`config.mk`:
```
export PLATFORM = ihp-sg13g2
export DESIGN_NAME = p2_expander_resp
export DESIGN_NICKNAME = d
export VERILOG_FILES = /design/src/rtl/p2exp_pkg.sv /design/src/rtl/p2exp_sync.sv /design/src/rtl/p2_expander_resp.sv
export SDC_FILE = /design/constraint.sdc
export NUM_CORES = 1
export LEC_CHECK = 0
export ABC_AREA = 0
export BUFFER_PORTS_ARGS = -buffer_cell sg13g2_buf_2
export CAP_MARGIN = 20
export CELL_PAD_IN_SITES_DETAIL_PLACEMENT = 0
export CELL_PAD_IN_SITES_GLOBAL_PLACEMENT = 1
export CORE_MARGIN = 25
export CORE_UTILIZATION = 45
export CTS_CLUSTER_DIAMETER = 100
export CTS_CLUSTER_SIZE = 6
export DETAILED_ROUTE_END_ITERATION = 12
export GPL_ROUTABILITY_DRIVEN = 1
export GPL_TIMING_DRIVEN = 1
export PLACE_DENSITY = 0.87
export SYNTH_ARGS = -nofsm -noshare
export SYNTH_HDL_FRONTEND = slang
export SYNTH_HIERARCHICAL = 1
export SYNTH_SLANG_ARGS = --single-unit
```
`constraint.sdc`:
```
create_clock -name clk -period 1.5 [get_ports clk]
set_input_delay 0.3 -clock clk [delete_from_list [all_inputs] [get_ports clk]]
set_output_delay 0.3 -clock clk [all_outputs]
set_load 0.02 [all_outputs]
```
`src/rtl/p2exp_pkg.sv`:
```
// rtl/p2exp_pkg.sv - shared types and the latch update helper for the P2 expander
package p2exp_pkg;

   typedef enum logic [1:0] {
      READ   = 2'b00,
      WRITE  = 2'b01,
      OP_OR  = 2'b10,
      OP_AND = 2'b11
   } bus_op_e;

   typedef logic [1:0] port_idx_t;

   typedef enum logic [2:0] {
      IDLE,
      ARM,
      RD_WAIT,
      RD_DRIVE,
      WR_WAIT
   } state_e;

   // New latch nibble for a write-class command; READ never commits.
   function automatic logic [3:0] apply_op(input bus_op_e op,
                                           input logic [3:0] cur,
                                           input logic [3:0] d);
      case (op)
         OP_OR:   return cur | d;
         OP_AND:  return cur & d;
         default: return d;
      endcase
   endfunction

endpackage

```
`src/rtl/p2exp_sync.sv`:
```
// rtl/p2exp_sync.sv - aligned prog_n/p2i synchronizer with edge detect
module p2exp_sync #(
   parameter int SYNC_STAGES = 2
) (
   input  logic       clk,
   input  logic       rst,
   input  logic       prog_n_i,
   input  logic [3:0] p2_i,
   output logic       prog_s_o,
   output logic       valid_o,
   output logic       fall_o,
   output logic       rise_o,
   output logic [3:0] p2_at_fall_o,
   output logic [3:0] p2_last_low_o
);

   // {prog_n, p2} travel together so every p2 sample lines up with its strobe sample
   logic [4:0]             chain_q [SYNC_STAGES];
   logic [4:0]             prev_q;
   logic [SYNC_STAGES:0]   fill_q;
   logic [4:0]             cur;

   // Shift chain plus one history stage; fill_q marks when prev_q holds a real pin sample
   always_ff @(posedge clk or posedge rst) begin
      if (rst) begin
         for (int i = 0; i < SYNC_STAGES; i++) chain_q[i] <= 5'b10000;
         prev_q <= 5'b10000;
         fill_q <= '0;
      end else begin
         chain_q[0] <= {prog_n_i, p2_i};
         for (int i = 1; i < SYNC_STAGES; i++) chain_q[i] <= chain_q[i-1];
         prev_q <= cur;
         fill_q <= {fill_q[SYNC_STAGES-1:0], 1'b1};
      end
   end

   assign cur           = chain_q[SYNC_STAGES-1];
   assign prog_s_o      = cur[4];
   assign valid_o       = fill_q[SYNC_STAGES];
   // Edges are suppressed until the chain has flushed its reset contents
   assign fall_o        = valid_o &  prev_q[4] & ~cur[4];
   assign rise_o        = valid_o & ~prev_q[4] &  cur[4];
   // First sample with prog low carries the command
   assign p2_at_fall_o  = cur[3:0];
   // Sample from the last low cycle; the sample taken at rise may already be past data hold
   assign p2_last_low_o = prev_q[3:0];

endmodule

```
`src/rtl/p2_expander_resp.sv`:
```
// rtl/p2_expander_resp.sv - 8243-style P2 bus I/O expander responder
module p2_expander_resp
   import p2exp_pkg::*;
#(
   parameter int          SYNC_STAGES = 2,
   parameter int          OE_DELAY    = 2,
   parameter logic [15:0] RST_PORTS   = 16'hFFFF
) (
   input  logic        clk,
   input  logic        rst,
   input  logic        prog_n,
   input  logic [3:0]  p2i,
   output logic [3:0]  p2o,
   output logic        p2_oe,
   input  logic [15:0] pin_i,
   output logic [15:0] pout_o,
   output logic [3:0]  pdir_o,
   output logic [3:0]  wr_pulse,
   output logic [3:0]  rd_pulse
);

   logic       prog_s, sync_valid, fall, rise;
   logic [3:0] p2_at_fall, p2_last_low;

   p2exp_sync #(.SYNC_STAGES(SYNC_STAGES)) u_sync (
      .clk           (clk),
      .rst           (rst),
      .prog_n_i      (prog_n),
      .p2_i          (p2i),
      .prog_s_o      (prog_s),
      .valid_o       (sync_valid),
      .fall_o        (fall),
      .rise_o        (rise),
      .p2_at_fall_o  (p2_at_fall),
      .p2_last_low_o (p2_last_low)
   );

   state_e     state_q;
   bus_op_e    op_q;
   port_idx_t  addr_q;
   logic [7:0] cnt_q;
   logic       started_q;
   logic [3:0] p2o_q;
   logic       p2_oe_q;
   logic [15:0] pout_q;
   logic [3:0] pdir_q, wr_pulse_q, rd_pulse_q;

   bus_op_e    cmd_op_d;
   port_idx_t  cmd_addr_d;
   logic [3:0] wr_nibble_d;

   assign cmd_op_d    = bus_op_e'(p2_at_fall[3:2]);
   assign cmd_addr_d  = p2_at_fall[1:0];
   assign wr_nibble_d = apply_op(op_q, pout_q[{addr_q, 2'b00} +: 4], p2_last_low);

   // Bus cycle FSM with registered bus drive, latches and strobes
   always_ff @(posedge clk or posedge rst) begin
      if (rst) begin
         state_q    <= IDLE;
         op_q       <= READ;
         addr_q     <= '0;
         cnt_q      <= '0;
         started_q  <= 1'b0;
         p2o_q      <= '0;
         p2_oe_q    <= 1'b0;
         pout_q     <= RST_PORTS;
         pdir_q     <= '0;
         wr_pulse_q <= '0;
         rd_pulse_q <= '0;
      end else begin
         wr_pulse_q <= '0;
         rd_pulse_q <= '0;
         started_q  <= started_q | sync_valid;
         case (state_q)
            IDLE: begin
               if (fall) begin
                  op_q   <= cmd_op_d;
                  addr_q <= cmd_addr_d;
                  if (cmd_op_d == READ) begin
                     // Read data is frozen at decode so the bus value cannot tear
                     p2o_q                <= pin_i[{cmd_addr_d, 2'b00} +: 4];
                     pdir_q[cmd_addr_d]   <= 1'b0;
                     cnt_q                <= '0;
                     state_q              <= RD_WAIT;
                  end else begin
                     state_q <= WR_WAIT;
                  end
               end else if (!started_q && sync_valid && !prog_s) begin
                  // Came out of reset inside a bus cycle: sit it out
                  state_q <= ARM;
               end
            end
            RD_WAIT: begin
               if (rise) begin
                  state_q <= IDLE;
               end else if (cnt_q == 8'(OE_DELAY - 1)) begin
                  p2_oe_q <= 1'b1;
                  state_q <= RD_DRIVE;
               end else begin
                  cnt_q <= cnt_q + 8'd1;
               end
            end
            RD_DRIVE: begin
               if (rise) begin
                  p2_oe_q            <= 1'b0;
                  rd_pulse_q[addr_q] <= 1'b1;
                  state_q            <= IDLE;
               end
            end
            WR_WAIT: begin
               if (rise) begin
                  pout_q[{addr_q, 2'b00} +: 4] <= wr_nibble_d;
                  pdir_q[addr_q]               <= 1'b1;
                  wr_pulse_q[addr_q]           <= 1'b1;
                  state_q                      <= IDLE;
               end
            end
            ARM: begin
               if (rise) state_q <= IDLE;
            end
            default: state_q <= IDLE;
         endcase
      end
   end

   assign p2o      = p2o_q;
   assign p2_oe    = p2_oe_q;
   assign pout_o   = pout_q;
   assign pdir_o   = pdir_q;
   assign wr_pulse = wr_pulse_q;
   assign rd_pulse = rd_pulse_q;

endmodule

```
==> flow_summary_export.csv, run 1 <==
group,metric,value,unit
run_status,outcome,"complete, but fails checks",
run_status,violations_in_the_final_reports,"fanout limit",
setup_path,r2r_slack,0.24,ns
synthesis,synth_top_area_share,0.588,
setup_path,worstPathRequired,1.72,ns
clocking,clockBufferDepth,2,
flow_run,cap_viol_max_count,0,
power_and_ir_drop,power_switching,1060,uW
setup_path,cp.arrival,1.48,ns
sta,tcrit_tclk_final,0.839,
place,place.gp.congestion,0.496,
setup_path,worstReg2RegStart,"u_sync/fill_q[2]$_DFF_PP0_",
clocking,clock_latency,0.34,ns
die,nWellTaps,0,
finish,antenna_cells_inserted,0,
detailed_routing,vias,2323,
min_path,worstHoldPathType,"in2reg",
synthesis,syn-mean-instance-area,18.7,um2
setup_path,critical_path.max_stage_delay,0.24,ns
die,initial_core_util,0.460,
synthesis,yosys.cell_types.count,32,
power_and_ir_drop,leakagePower,0.384,uW
die,boundary_pin_count,56,
die,floorplan.rows,29,
synthesis,synth_ff_type,"sg13g2_dfrbpq_1",
sta,number_of_max_fanout_violations_in_the_final_report,1,
detailed_routing,final_antenna_net_count,0,
power_and_ir_drop,seq_power_share,0.566,
finish,drive_gt1_frac,0.211,
sta,post-route-min-period,1.26,ns
die,die_w,161,um
grt,overflow,0,
min_path,hold-path-cell-count,1,
setup_path,r2r.worst_path.cells,7,
sta,final_hold_viol_count,0,
sta,finalClockSkew,0.00336,ns
finish,nets,400,
power_and_ir_drop,max-vdd-ir-drop,8.17,mV
die,floorplan.die.height,161,um
finish,final_core_utilization,0.540,
synthesis,postSynthCellCount,298,
setup_path,timing.critical_path.to_type,"register",
sta,timing.fmax,794,MHz
setup_path,crit_buf_inv,2,
grt,antenna_found_initial,0,
power_and_ir_drop,cell_internal_pwr,3960,uW
place,dp.final_hpwl,7.64,mm
grt,globalRouteTotalUtil,0.0557,
place,io_buffers,55,
synthesis,synthMostInstantiatedCell,"sg13g2_dfrbpq_1",
grt,first_pass_grt_wire_length,15.8,mm
sta,tns,0,ns
place,postPlaceCellArea,6100,um2
die,core_area,12200,um2
synthesis,yosysSeqAreaShare,0.588,
die,die_area,26100,um2
synthesis,synth.net_count,321,
detailed_routing,wl,10.0,mm
clocking,ctsHoldBuffers,0,
grt,pin_count_of_the_biggest_net_entering_global_routing,17,
synthesis,synth_commonest_cells,"sg13g2_dfrbpq_1, sg13g2_inv_1, sg13g2_o21ai_1",
power_and_ir_drop,clock_share_of_power,0.267,
power_and_ir_drop,p_sw_frac,0.211,
power_and_ir_drop,pwr_density_cell,764,nW/um2
synthesis,ys_warn_count,4,
min_path,worst_hold_startpoint,"p2i[0]",
sta,rsz0062_at_grt,"false",
sta,setup_viol_count_final,0,
clocking,cts_tree,"done",
setup_path,crit_slowest_cell,"sg13g2_nor2b_1",
finish,post-route-cell-area,6560,um2
clocking,numCtsBuffers,17,
clocking,clk_pin_slew,0.03,ns
sta,slew_violations,0,
clocking,h-tree-depth,4,
synthesis,postSynthRegisterBits,67,
sta,tightestPinTransition,0.295,ns
finish,syn_to_final_growth,17.4,%
clocking,ctsResizeCount,0,
setup_path,r2r_end,"cnt_q[0]$_DFFE_PP0P_",
setup_path,critPathLaunchType,"register",
synthesis,synth_top_cells_by_area,"sg13g2_dfrbpq_1, sg13g2_mux4_1, sg13g2_o21ai_1",
detailed_routing,remaining_drc_errors,0,
clocking,cts.sinks,67,
setup_path,critPathMaxFanout,6,
detailed_routing,detail_route.wl_per_cell,25.9,um
setup_path,crit_chain,"inv_1, nor3_2, nor2b_1, nand2_2, buf_1, nand2_1, mux2_1",
clocking,postCtsSetupRepairBufs,0,
synthesis,post-synth-top-area-cell,"sg13g2_dfrbpq_1",
min_path,hold-path-endpoint,"u_sync/chain_q[5]$_DFF_PP0_",
detailed_routing,vias_per_cell,5.99,
grt,grt_pass1_vias,2389,
synthesis,post_synth_instance_area,5590,um2
detailed_routing,drt_iter0_markers,129,
clocking,clk_root_buffer_cell,"sg13g2_buf_4",
setup_path,timing.setup.critical_path_class,"reg2reg",
setup_path,cpLargestDelayFamily,"simple AND/OR/NAND/NOR gates",
detailed_routing,drt_first_pass_iters,4,
sta,slew_headroom,0.883,
power_and_ir_drop,power_frac_comb,0.167,
per-stage QoR:
stage	total power (uW)	std cells	hold WS [ns]	setup WS, ns
after floorplan	3450	298	0.184	0.135
after global placement	3680	358	0.184	0.322
after detailed placement	3700	358	0.184	0.260
after CTS	5050	388	0.0296	0.247
after global routing	5230	388	0.00722	0.117
final	5020	388	0.0487	0.241
worst register-to-register path, stage by stage, from the launching register on:
cell	delay [ns]
sg13g2_dfrbpq_1	0.20
sg13g2_inv_1	0.05
sg13g2_nor3_2	0.11
sg13g2_nor2b_1	0.24
sg13g2_nand2_2	0.14
sg13g2_buf_1	0.15
sg13g2_nand2_1	0.07
sg13g2_mux2_1	0.18
cells by family after synthesis:
kind of cell,share of synthesized area
other cells,0.00130
mux,0.0838
compound gates,0.0980
flops,0.588
buf+inv,0.0815
simple gates,0.148
how the worst max path moves through the flow:
stage,endpoint,depth (start not counted),slack (ns),from
after floorplan,addr_q[0]$_DFFE_PP0P_,1,0.14,rst
after global placement,cnt_q[0]$_DFFE_PP0P_,7,0.32,u_sync/fill_q[2]$_DFF_PP0_
after detailed placement,cnt_q[0]$_DFFE_PP0P_,7,0.26,u_sync/fill_q[2]$_DFF_PP0_
after CTS,cnt_q[0]$_DFFE_PP0P_,7,0.25,u_sync/fill_q[2]$_DFF_PP0_
after global routing,cnt_q[0]$_DFFE_PP0P_,7,0.12,u_sync/fill_q[2]$_DFF_PP0_
final,cnt_q[0]$_DFFE_PP0P_,7,0.24,u_sync/fill_q[2]$_DFF_PP0_
metal layers:
metal / global-route usage / wire length [um] / up-vias
Metal1: - / - / 1231
Metal2: 0.150 / 5680 / 1044
Metal3: 0.0811 / 4100 / 48
Metal4: 0 / 255 / 0
Metal5: 0 / 0 / -
flip-flops by register name, summed over array words and instances, names as in the netlist:
| name | flops |
|---|---|
| addr_q | 2 |
| cnt_q | 8 |
| op_q | 2 |
| p2_oe | 1 |
| p2o | 4 |
| pdir_o | 4 |
| pout_o | 16 |
| rd_pulse | 4 |
| started_q | 1 |
| state_q | 3 |
| u_sync/chain_q | 5 |
| u_sync/cur | 5 |
| u_sync/fill_q | 3 |
| u_sync/prev_q | 5 |
| wr_pulse | 4 |
cell type report:
class | count | area (um2)
inverters | 44 | 247
repair buffers | 84 | 720
flip-flops and latches | 67 | 3280
multi-input cells | 162 | 1840
clock buffers | 17 | 392
tie cells | 1 | 7.26
clock inverters | 13 | 70.8
fillers | 682 | 5590
power by group through the flow:
stage               Combinational (uW)  Clock [uW]  Sequential (uW)
floorplan                          598           0             2860
global placement                   827           0             2860
detailed placement                 839           0             2860
CTS                                844        1370             2830
global route                       917        1450             2860
finish                             838        1340             2840
layout by cell type (no fill, tap or decap), types with 10 or more instances in the layout:
cell type and instances:
sg13g2_a21oi_1 12, sg13g2_buf_1 26, sg13g2_buf_2 57, sg13g2_buf_8 16, sg13g2_dfrbpq_1 67, sg13g2_inv_1 55, sg13g2_nand2_1 24, sg13g2_nand4_1 14
sg13g2_nor2_1 10, sg13g2_o21ai_1 30
No activity file was read; power rests on OpenSTA's default activity.
==> run 2: changes to the inputs <==
clock period = 1.17 ns   (was 1.5 ns; I/O delays follow)
==> run 2 against run 1 <==
  * Critical path type unchanged
  * Global-route usage decreased by 0.13 points
  * Clock power rose by 27%
  * Worst setup slack got worse by 0.15 ns
  * Critical path depth fell by 3
  * Die area stayed put
  * Largest power group unchanged
  * Critical endpoint is now state_q[1]$_DFFE_PP0P_
  * The flow still finishes with violations (fanout limit)
  * Highest routed layer unchanged
  * Sequential power increased by 28%
==> flow_summary_export.csv, run 2 (synthesis gave the netlist of run 1 again) <==
group,metric,value,unit
run_status,outcome,"complete, but fails checks",
run_status,violations_in_the_final_reports,"fanout limit",
clocking,clk_pin_slew,0.03,ns
sta,post-route-min-period,1.08,ns
grt,globalRouteTotalUtil,0.0545,
setup_path,timing.setup.critical_path_class,"reg2reg",
sta,finalClockSkew,0.00441,ns
grt,overflow,0,
clocking,cts.sinks,67,
detailed_routing,vias_per_cell,5.92,
place,dp.final_hpwl,7.67,mm
setup_path,worstPathRequired,1.38,ns
sta,finalWorstSetupSlack,0.0878,ns
sta,tns,0,ns
clocking,clock_latency,0.33,ns
detailed_routing,detail_route.wl_per_cell,25.1,um
min_path,worstHoldPathType,"in2async",
finish,final.fill_count,661,
finish,multi_input_comb_area,1850,um2
die,floorplan.die.height,161,um
sta,timing.fmax,924,MHz
die,initial_core_util,0.460,
clocking,clk_root_buffer_cell,"sg13g2_buf_4",
place,place.gp.congestion,0.499,
detailed_routing,drt_first_pass_iters,4,
finish,final_common_cell,"sg13g2_dfrbpq_1",
detailed_routing,vias,2384,
clocking,cts_tree,"done",
power_and_ir_drop,design_power,6460,uW
finish,final_core_utilization,0.556,
sta,number_of_max_fanout_violations_in_the_final_report,1,
power_and_ir_drop,leakagePower,0.376,uW
grt,first_pass_grt_wire_length,15.8,mm
finish,seqCellArea,3280,um2
die,boundary_pin_count,56,
detailed_routing,remaining_drc_errors,0,
die,die_area,26100,um2
grt,pin_count_of_the_biggest_net_entering_global_routing,17,
sta,setup_viol_count_final,0,
power_and_ir_drop,max-vdd-ir-drop,7.19,mV
finish,max_ffs_per_register,16,
grt,grt_pass1_vias,2395,
grt,antenna_found_initial,0,
setup_path,critical_path.max_stage_delay,0.23,ns
place,place_ws,0.0315,ns
clocking,clockBufferDepth,2,
finish,syn_to_final_growth,20.9,%
die,die_w,161,um
power_and_ir_drop,pwr_density_cell,956,nW/um2
setup_path,crit_chain,"nor4_2, nand4_1, a221oi_1, mux2_1",
place,io_buffers,55,
sta,tcrit_tclk_final,0.925,
flow_run,cap_viol_max_count,0,
finish,nets,415,
setup_path,cp.arrival,1.29,ns
setup_path,cpLargestDelayFamily,"simple AND/OR/NAND/NOR gates",
sta,tightestPinTransition,0.224,ns
sta,slew_headroom,0.910,
clocking,numCtsBuffers,17,
clocking,h-tree-depth,4,
setup_path,timing.critical_path.to_type,"register",
finish,antenna_cells_inserted,0,
setup_path,crit_buf_inv,0,
die,floorplan.rows,29,
setup_path,critPathLaunchType,"register",
sta,final_hold_viol_count,0,
finish,drive_gt1_frac,0.223,
sta,slew_violations,0,
detailed_routing,wl,10.1,mm
setup_path,crit_slowest_cell,"sg13g2_dfrbpq_1",
setup_path,critPathMaxFanout,6,
detailed_routing,final_antenna_net_count,0,
finish,most_used_cells_in_the_layout_excluding_fill_and_tap_cells,"sg13g2_dfrbpq_1, sg13g2_buf_2, sg13g2_inv_1",
die,core_area,12200,um2
sta,holdWs,0.189,ns
detailed_routing,drt_iter0_markers,133,
die,nWellTaps,0,
-- run 2: cell count changes in the layout (fill, tap and decap cells not counted), moves of 2 or more --
cell | previous run | this run
sg13g2_buf_1 | 26 | 33
sg13g2_dlygate4sd3_1 | 0 | 5
sg13g2_buf_2 | 57 | 59
sg13g2_buf_8 | 16 | 18
-- run 2: worst paths after layout --
path                                                  start                           to  slack, ns  cells after the start
worst max-delay path                   cnt_q[4]$_DFFE_PP0P_       state_q[1]$_DFFE_PP0P_       0.09                      4
worst min-delay path                                    rst  u_sync/chain_q[9]$_DFF_PP1_       0.19                      2
worst max register to register         cnt_q[4]$_DFFE_PP0P_       state_q[1]$_DFFE_PP0P_       0.09                      4
worst min register to register  u_sync/chain_q[7]$_DFF_PP0_      u_sync/cur[2]$_DFF_PP0_       0.19                      0
max in group asynchronous                               rst          op_q[0]$_DFFE_PP0P_       0.67                      4
min in group clk                u_sync/chain_q[7]$_DFF_PP0_      u_sync/cur[2]$_DFF_PP0_       0.19                      0
-- run 2: what timing repair did --
action | 4_1_cts | 5_1_grt
endpoints found under the hold margin | 5 | 0
resized for setup | 0 | 5
hold buffers | 5 | 0
endpoints found under the setup margin | 0 | 17
setup buffers | 0 | 0
-- run 2: where the power goes --
| group | switching (uW) | internal [uW] |
|---|---|---|
| logic | 533 | 584 |
| registers | 175 | 3460 |
| clock network | 642 | 1060 |
-- run 2: per-layer routing --
metal / wire, um / vias to the layer above / GRT usage
Metal4: 318 / 0 / 0
Metal1: - / 1256 / -
Metal3: 4110 / 54 / 0.0766
Metal5: 0 / - / 0
Metal2: 5670 / 1074 / 0.150
-- run 2: metrics by stage --
stage / cell area, um2 / instances
floorplan: 5590 / 298
global placement: 6200 / 368
detailed placement: 6200 / 368
CTS: 6740 / 403
global route: 6760 / 403
finish: 6760 / 403
-- run 2: cell type report --
class                   instances  area share
clock inverters                13      0.0105
tie cells                       1     0.00107
multi-input cells             162       0.274
flip-flops and latches         67       0.486
clock buffers                  17      0.0580
repair buffers                 99       0.134
inverters                      44      0.0368
==> run 3: changes to the inputs <==
CORE_UTILIZATION = 46   (was 45)
SYNTH_HIERARCHICAL = default   (was 1)
==> run 3 against run 2 <==
  * The run still ends with fanout limit unresolved
  * Routed wire length down 2.6%
  * Global-route usage up 0.41 points
  * Synthesized cell count down 19%
==> flow_summary_export.csv, run 3 <==
group,metric,value,unit
finish,antenna_cells_inserted,0,
finish,multi_input_comb_area,1830,um2
die,nWellTaps,0,
setup_path,r2r.worst_path.cells,6,
synthesis,yosys.cell_types.count,30,
place,place_ws,-0.00965,ns
synthesis,synth_ff_type,"sg13g2_dfrbpq_1",
setup_path,cp.arrival,1.36,ns
run_status,violations_in_the_final_reports,"fanout limit",
synthesis,synth.net_count,263,
sta,finalClockSkew,0.00229,ns
flow_run,cap_viol_max_count,0,
die,die_w,158,um
setup_path,critPathMaxFanout,8,
detailed_routing,top_signal_layer_used,"Metal4",
setup_path,worstReg2RegStart,"cnt_q[3]$_DFFE_PP0P_",
setup_path,timing.setup.critical_path_class,"reg2reg",
synthesis,yosysSeqAreaShare,0.616,
sta,number_of_max_fanout_violations_in_the_final_report,1,
place,place.gp.congestion,0.532,
synthesis,synthMostInstantiatedCell,"sg13g2_dfrbpq_1",
grt,grt_pass1_vias,2314,
sta,tightestPinTransition,0.247,ns
clocking,cts.sinks,67,
finish,syn_to_final_growth,27.9,%
grt,overflow,0,
detailed_routing,drt_first_pass_iters,4,
place,dp.final_hpwl,7.38,mm
power_and_ir_drop,max-vdd-ir-drop,7.38,mV
detailed_routing,route.layer.metal2.wl,5.28,mm
min_path,worstHoldPathType,"reg2reg",
clocking,cts_tree,"done",
sta,final_hold_viol_count,0,
die,core_area,11300,um2
detailed_routing,remaining_drc_errors,0,
detailed_routing,drt_iter0_markers,103,
setup_path,r2r_slack,0.03,ns
setup_path,critPathLaunchType,"register",
finish,nets,390,
finish,most_used_cells_in_the_layout_excluding_fill_and_tap_cells,"sg13g2_buf_2, sg13g2_dfrbpq_1, sg13g2_buf_1",
setup_path,timing.critical_path.to_type,"register",
die,boundary_pin_count,56,
finish,seqCellArea,3290,um2
clocking,numCtsBuffers,17,
run_status,outcome,"complete, but fails checks",
grt,first_pass_grt_wire_length,15.5,mm
clocking,h-tree-depth,4,
synthesis,syn-mean-instance-area,22.2,um2
setup_path,timing.critical_path.to,"cnt_q[5]$_DFFE_PP0P_",
finish,max_ffs_per_register,16,
grt,globalRouteTotalUtil,0.0585,
synthesis,synth_top_area_share,0.616,
synthesis,post_synth_instance_area,5330,um2
power_and_ir_drop,pwr_density_cell,932,nW/um2
sta,slew_violations,0,
die,floorplan.rows,28,
setup_path,r2r_end,"cnt_q[5]$_DFFE_PP0P_",
detailed_routing,vias,2138,
die,floorplan.die.height,158,um
die,initial_core_util,0.470,
synthesis,postSynthCellCount,240,
grt,antenna_found_initial,0,
sta,rsz0062_at_grt,"true",
detailed_routing,wl,9.84,mm
detailed_routing,final_antenna_net_count,0,
synthesis,ys_warn_count,1,
finish,final_common_cell,"sg13g2_buf_2",
power_and_ir_drop,design_power,6350,uW
clocking,clk_root_buffer_cell,"sg13g2_buf_4",
setup_path,first_element_of_the_critical_path,"cnt_q[3]$_DFFE_PP0P_",
die,die_area,24800,um2
place,io_buffers,55,
detailed_routing,dr_wl_metal3,4.47,mm
detailed_routing,wl_metal4,94,um
grt,pin_count_of_the_biggest_net_entering_global_routing,17,
sta,post-route-min-period,1.14,ns
detailed_routing,detail_route.wl_per_cell,26.0,um
synthesis,postSynthRegisterBits,67,
finish,drive_gt1_frac,0.278,
finish,final.fill_count,579,
setup_path,worstPathRequired,1.39,ns
detailed_routing,vias_per_cell,5.66,
sta,setup_viol_count_final,0,
sta,slew_headroom,0.902,
sta,finalWorstSetupSlack,0.0333,ns
clocking,clk_pin_slew,0.03,ns
synthesis,synth_top_cells_by_area,"sg13g2_dfrbpq_1, sg13g2_mux2_1, sg13g2_mux4_1",
synthesis,post-synth-top-area-cell,"sg13g2_dfrbpq_1",
sta,tcrit_tclk_final,0.972,
clocking,clock_latency,0.33,ns
power_and_ir_drop,leakagePower,0.327,uW
sta,timing.fmax,880,MHz
synthesis,synth_commonest_cells,"sg13g2_dfrbpq_1, sg13g2_mux2_1, sg13g2_inv_1",
clocking,clockBufferDepth,2,
[run 3: changes by cell type after synthesis, moves of 3 or more]
| cell | before | now |
|---|---|---|
| sg13g2_inv_1 | 42 | 24 |
| sg13g2_nand2b_1 | 8 | 4 |
| sg13g2_nand4_1 | 14 | 3 |
| sg13g2_nand2_1 | 24 | 21 |
| sg13g2_a22oi_1 | 7 | 2 |
| sg13g2_a21o_1 | 6 | 9 |
| sg13g2_o21ai_1 | 30 | 14 |
| sg13g2_a21oi_1 | 12 | 2 |
| sg13g2_mux2_1 | 9 | 27 |
| sg13g2_buf_1 | 17 | 6 |
[run 3: cells by family after synthesis]
logic type      Yosys count  synth area share
buf+inv                  34            0.0426
xor+xnor                  2           0.00545
other cells               1           0.00136
flops                    67             0.616
compound gates           28            0.0555
simple gates             73             0.130
mux                      35             0.149
[run 3: area by class of cell]
class | count | share of cell area
Clock inverter | 13 | 0.0104
Clock buffer | 17 | 0.0575
Inverter | 24 | 0.0194
Timing Repair Buffer | 118 | 0.161
Multi-Input combinational cell | 138 | 0.268
Sequential cell | 67 | 0.483
Tie cell | 1 | 0.00107
[run 3: timing repair]
| item | 4_1_cts | 5_1_grt |
|---|---|---|
| gates resized for setup | 2 | 11 |
| endpoints found under the setup margin | 6 | 24 |
| hold endpoints to repair | 5 | 0 |
| hold buffers | 5 | 0 |
| setup buffers | 1 | 7 |
| pin swaps | 3 | 5 |
[run 3: worst min path at each step]
stage | start | end | slack, ns | depth (start not counted)
after floorplan | u_sync.chain_q[5]$_DFF_PP0_ | u_sync.cur[0]$_DFF_PP0_ | 0.18 | 0
after global placement | u_sync.chain_q[9]$_DFF_PP1_ | u_sync.cur[4]$_DFF_PP1_ | 0.18 | 0
after detailed placement | u_sync.chain_q[9]$_DFF_PP1_ | u_sync.cur[4]$_DFF_PP1_ | 0.19 | 0
after CTS | u_sync.chain_q[9]$_DFF_PP1_ | u_sync.cur[4]$_DFF_PP1_ | 0.19 | 0
after global routing | u_sync.chain_q[5]$_DFF_PP0_ | u_sync.cur[0]$_DFF_PP0_ | 0.20 | 0
final | u_sync.chain_q[9]$_DFF_PP1_ | u_sync.cur[4]$_DFF_PP1_ | 0.19 | 0
[run 3: per-stage QoR]
step,cells,utilization,cell area [um2],hold WS [ns],setup TNS [ns]
after CTS,371,0.593,6720,0.195,0
after floorplan,240,-,5330,0.184,0
after global routing,378,0.601,6810,0.198,-0.189
final,378,0.601,6810,0.194,0
after global placement,335,0.542,6150,0.184,0
after detailed placement,335,0.542,6150,0.185,-0.0225
[run 3: per-layer routing]
metal	vias to the layer above	GRT usage
Metal5	-	0
Metal3	20	0.0932
Metal1	1148	-
Metal4	0	0
Metal2	970	0.147
[run 3: power by group]
part           switching (uW)  internal [uW]
registers                 157           3470
clock network             651           1060
logic                     475            526
total                    1280           5060
[run 3: critical path, cell delays in order, from the launching register on]
cell	delay (ns)
sg13g2_dfrbpq_2	0.19
sg13g2_or4_1	0.21
sg13g2_nor4_2	0.11
sg13g2_or4_1	0.14
sg13g2_buf_8	0.09
sg13g2_mux2_1	0.16
sg13g2_a21o_1	0.11
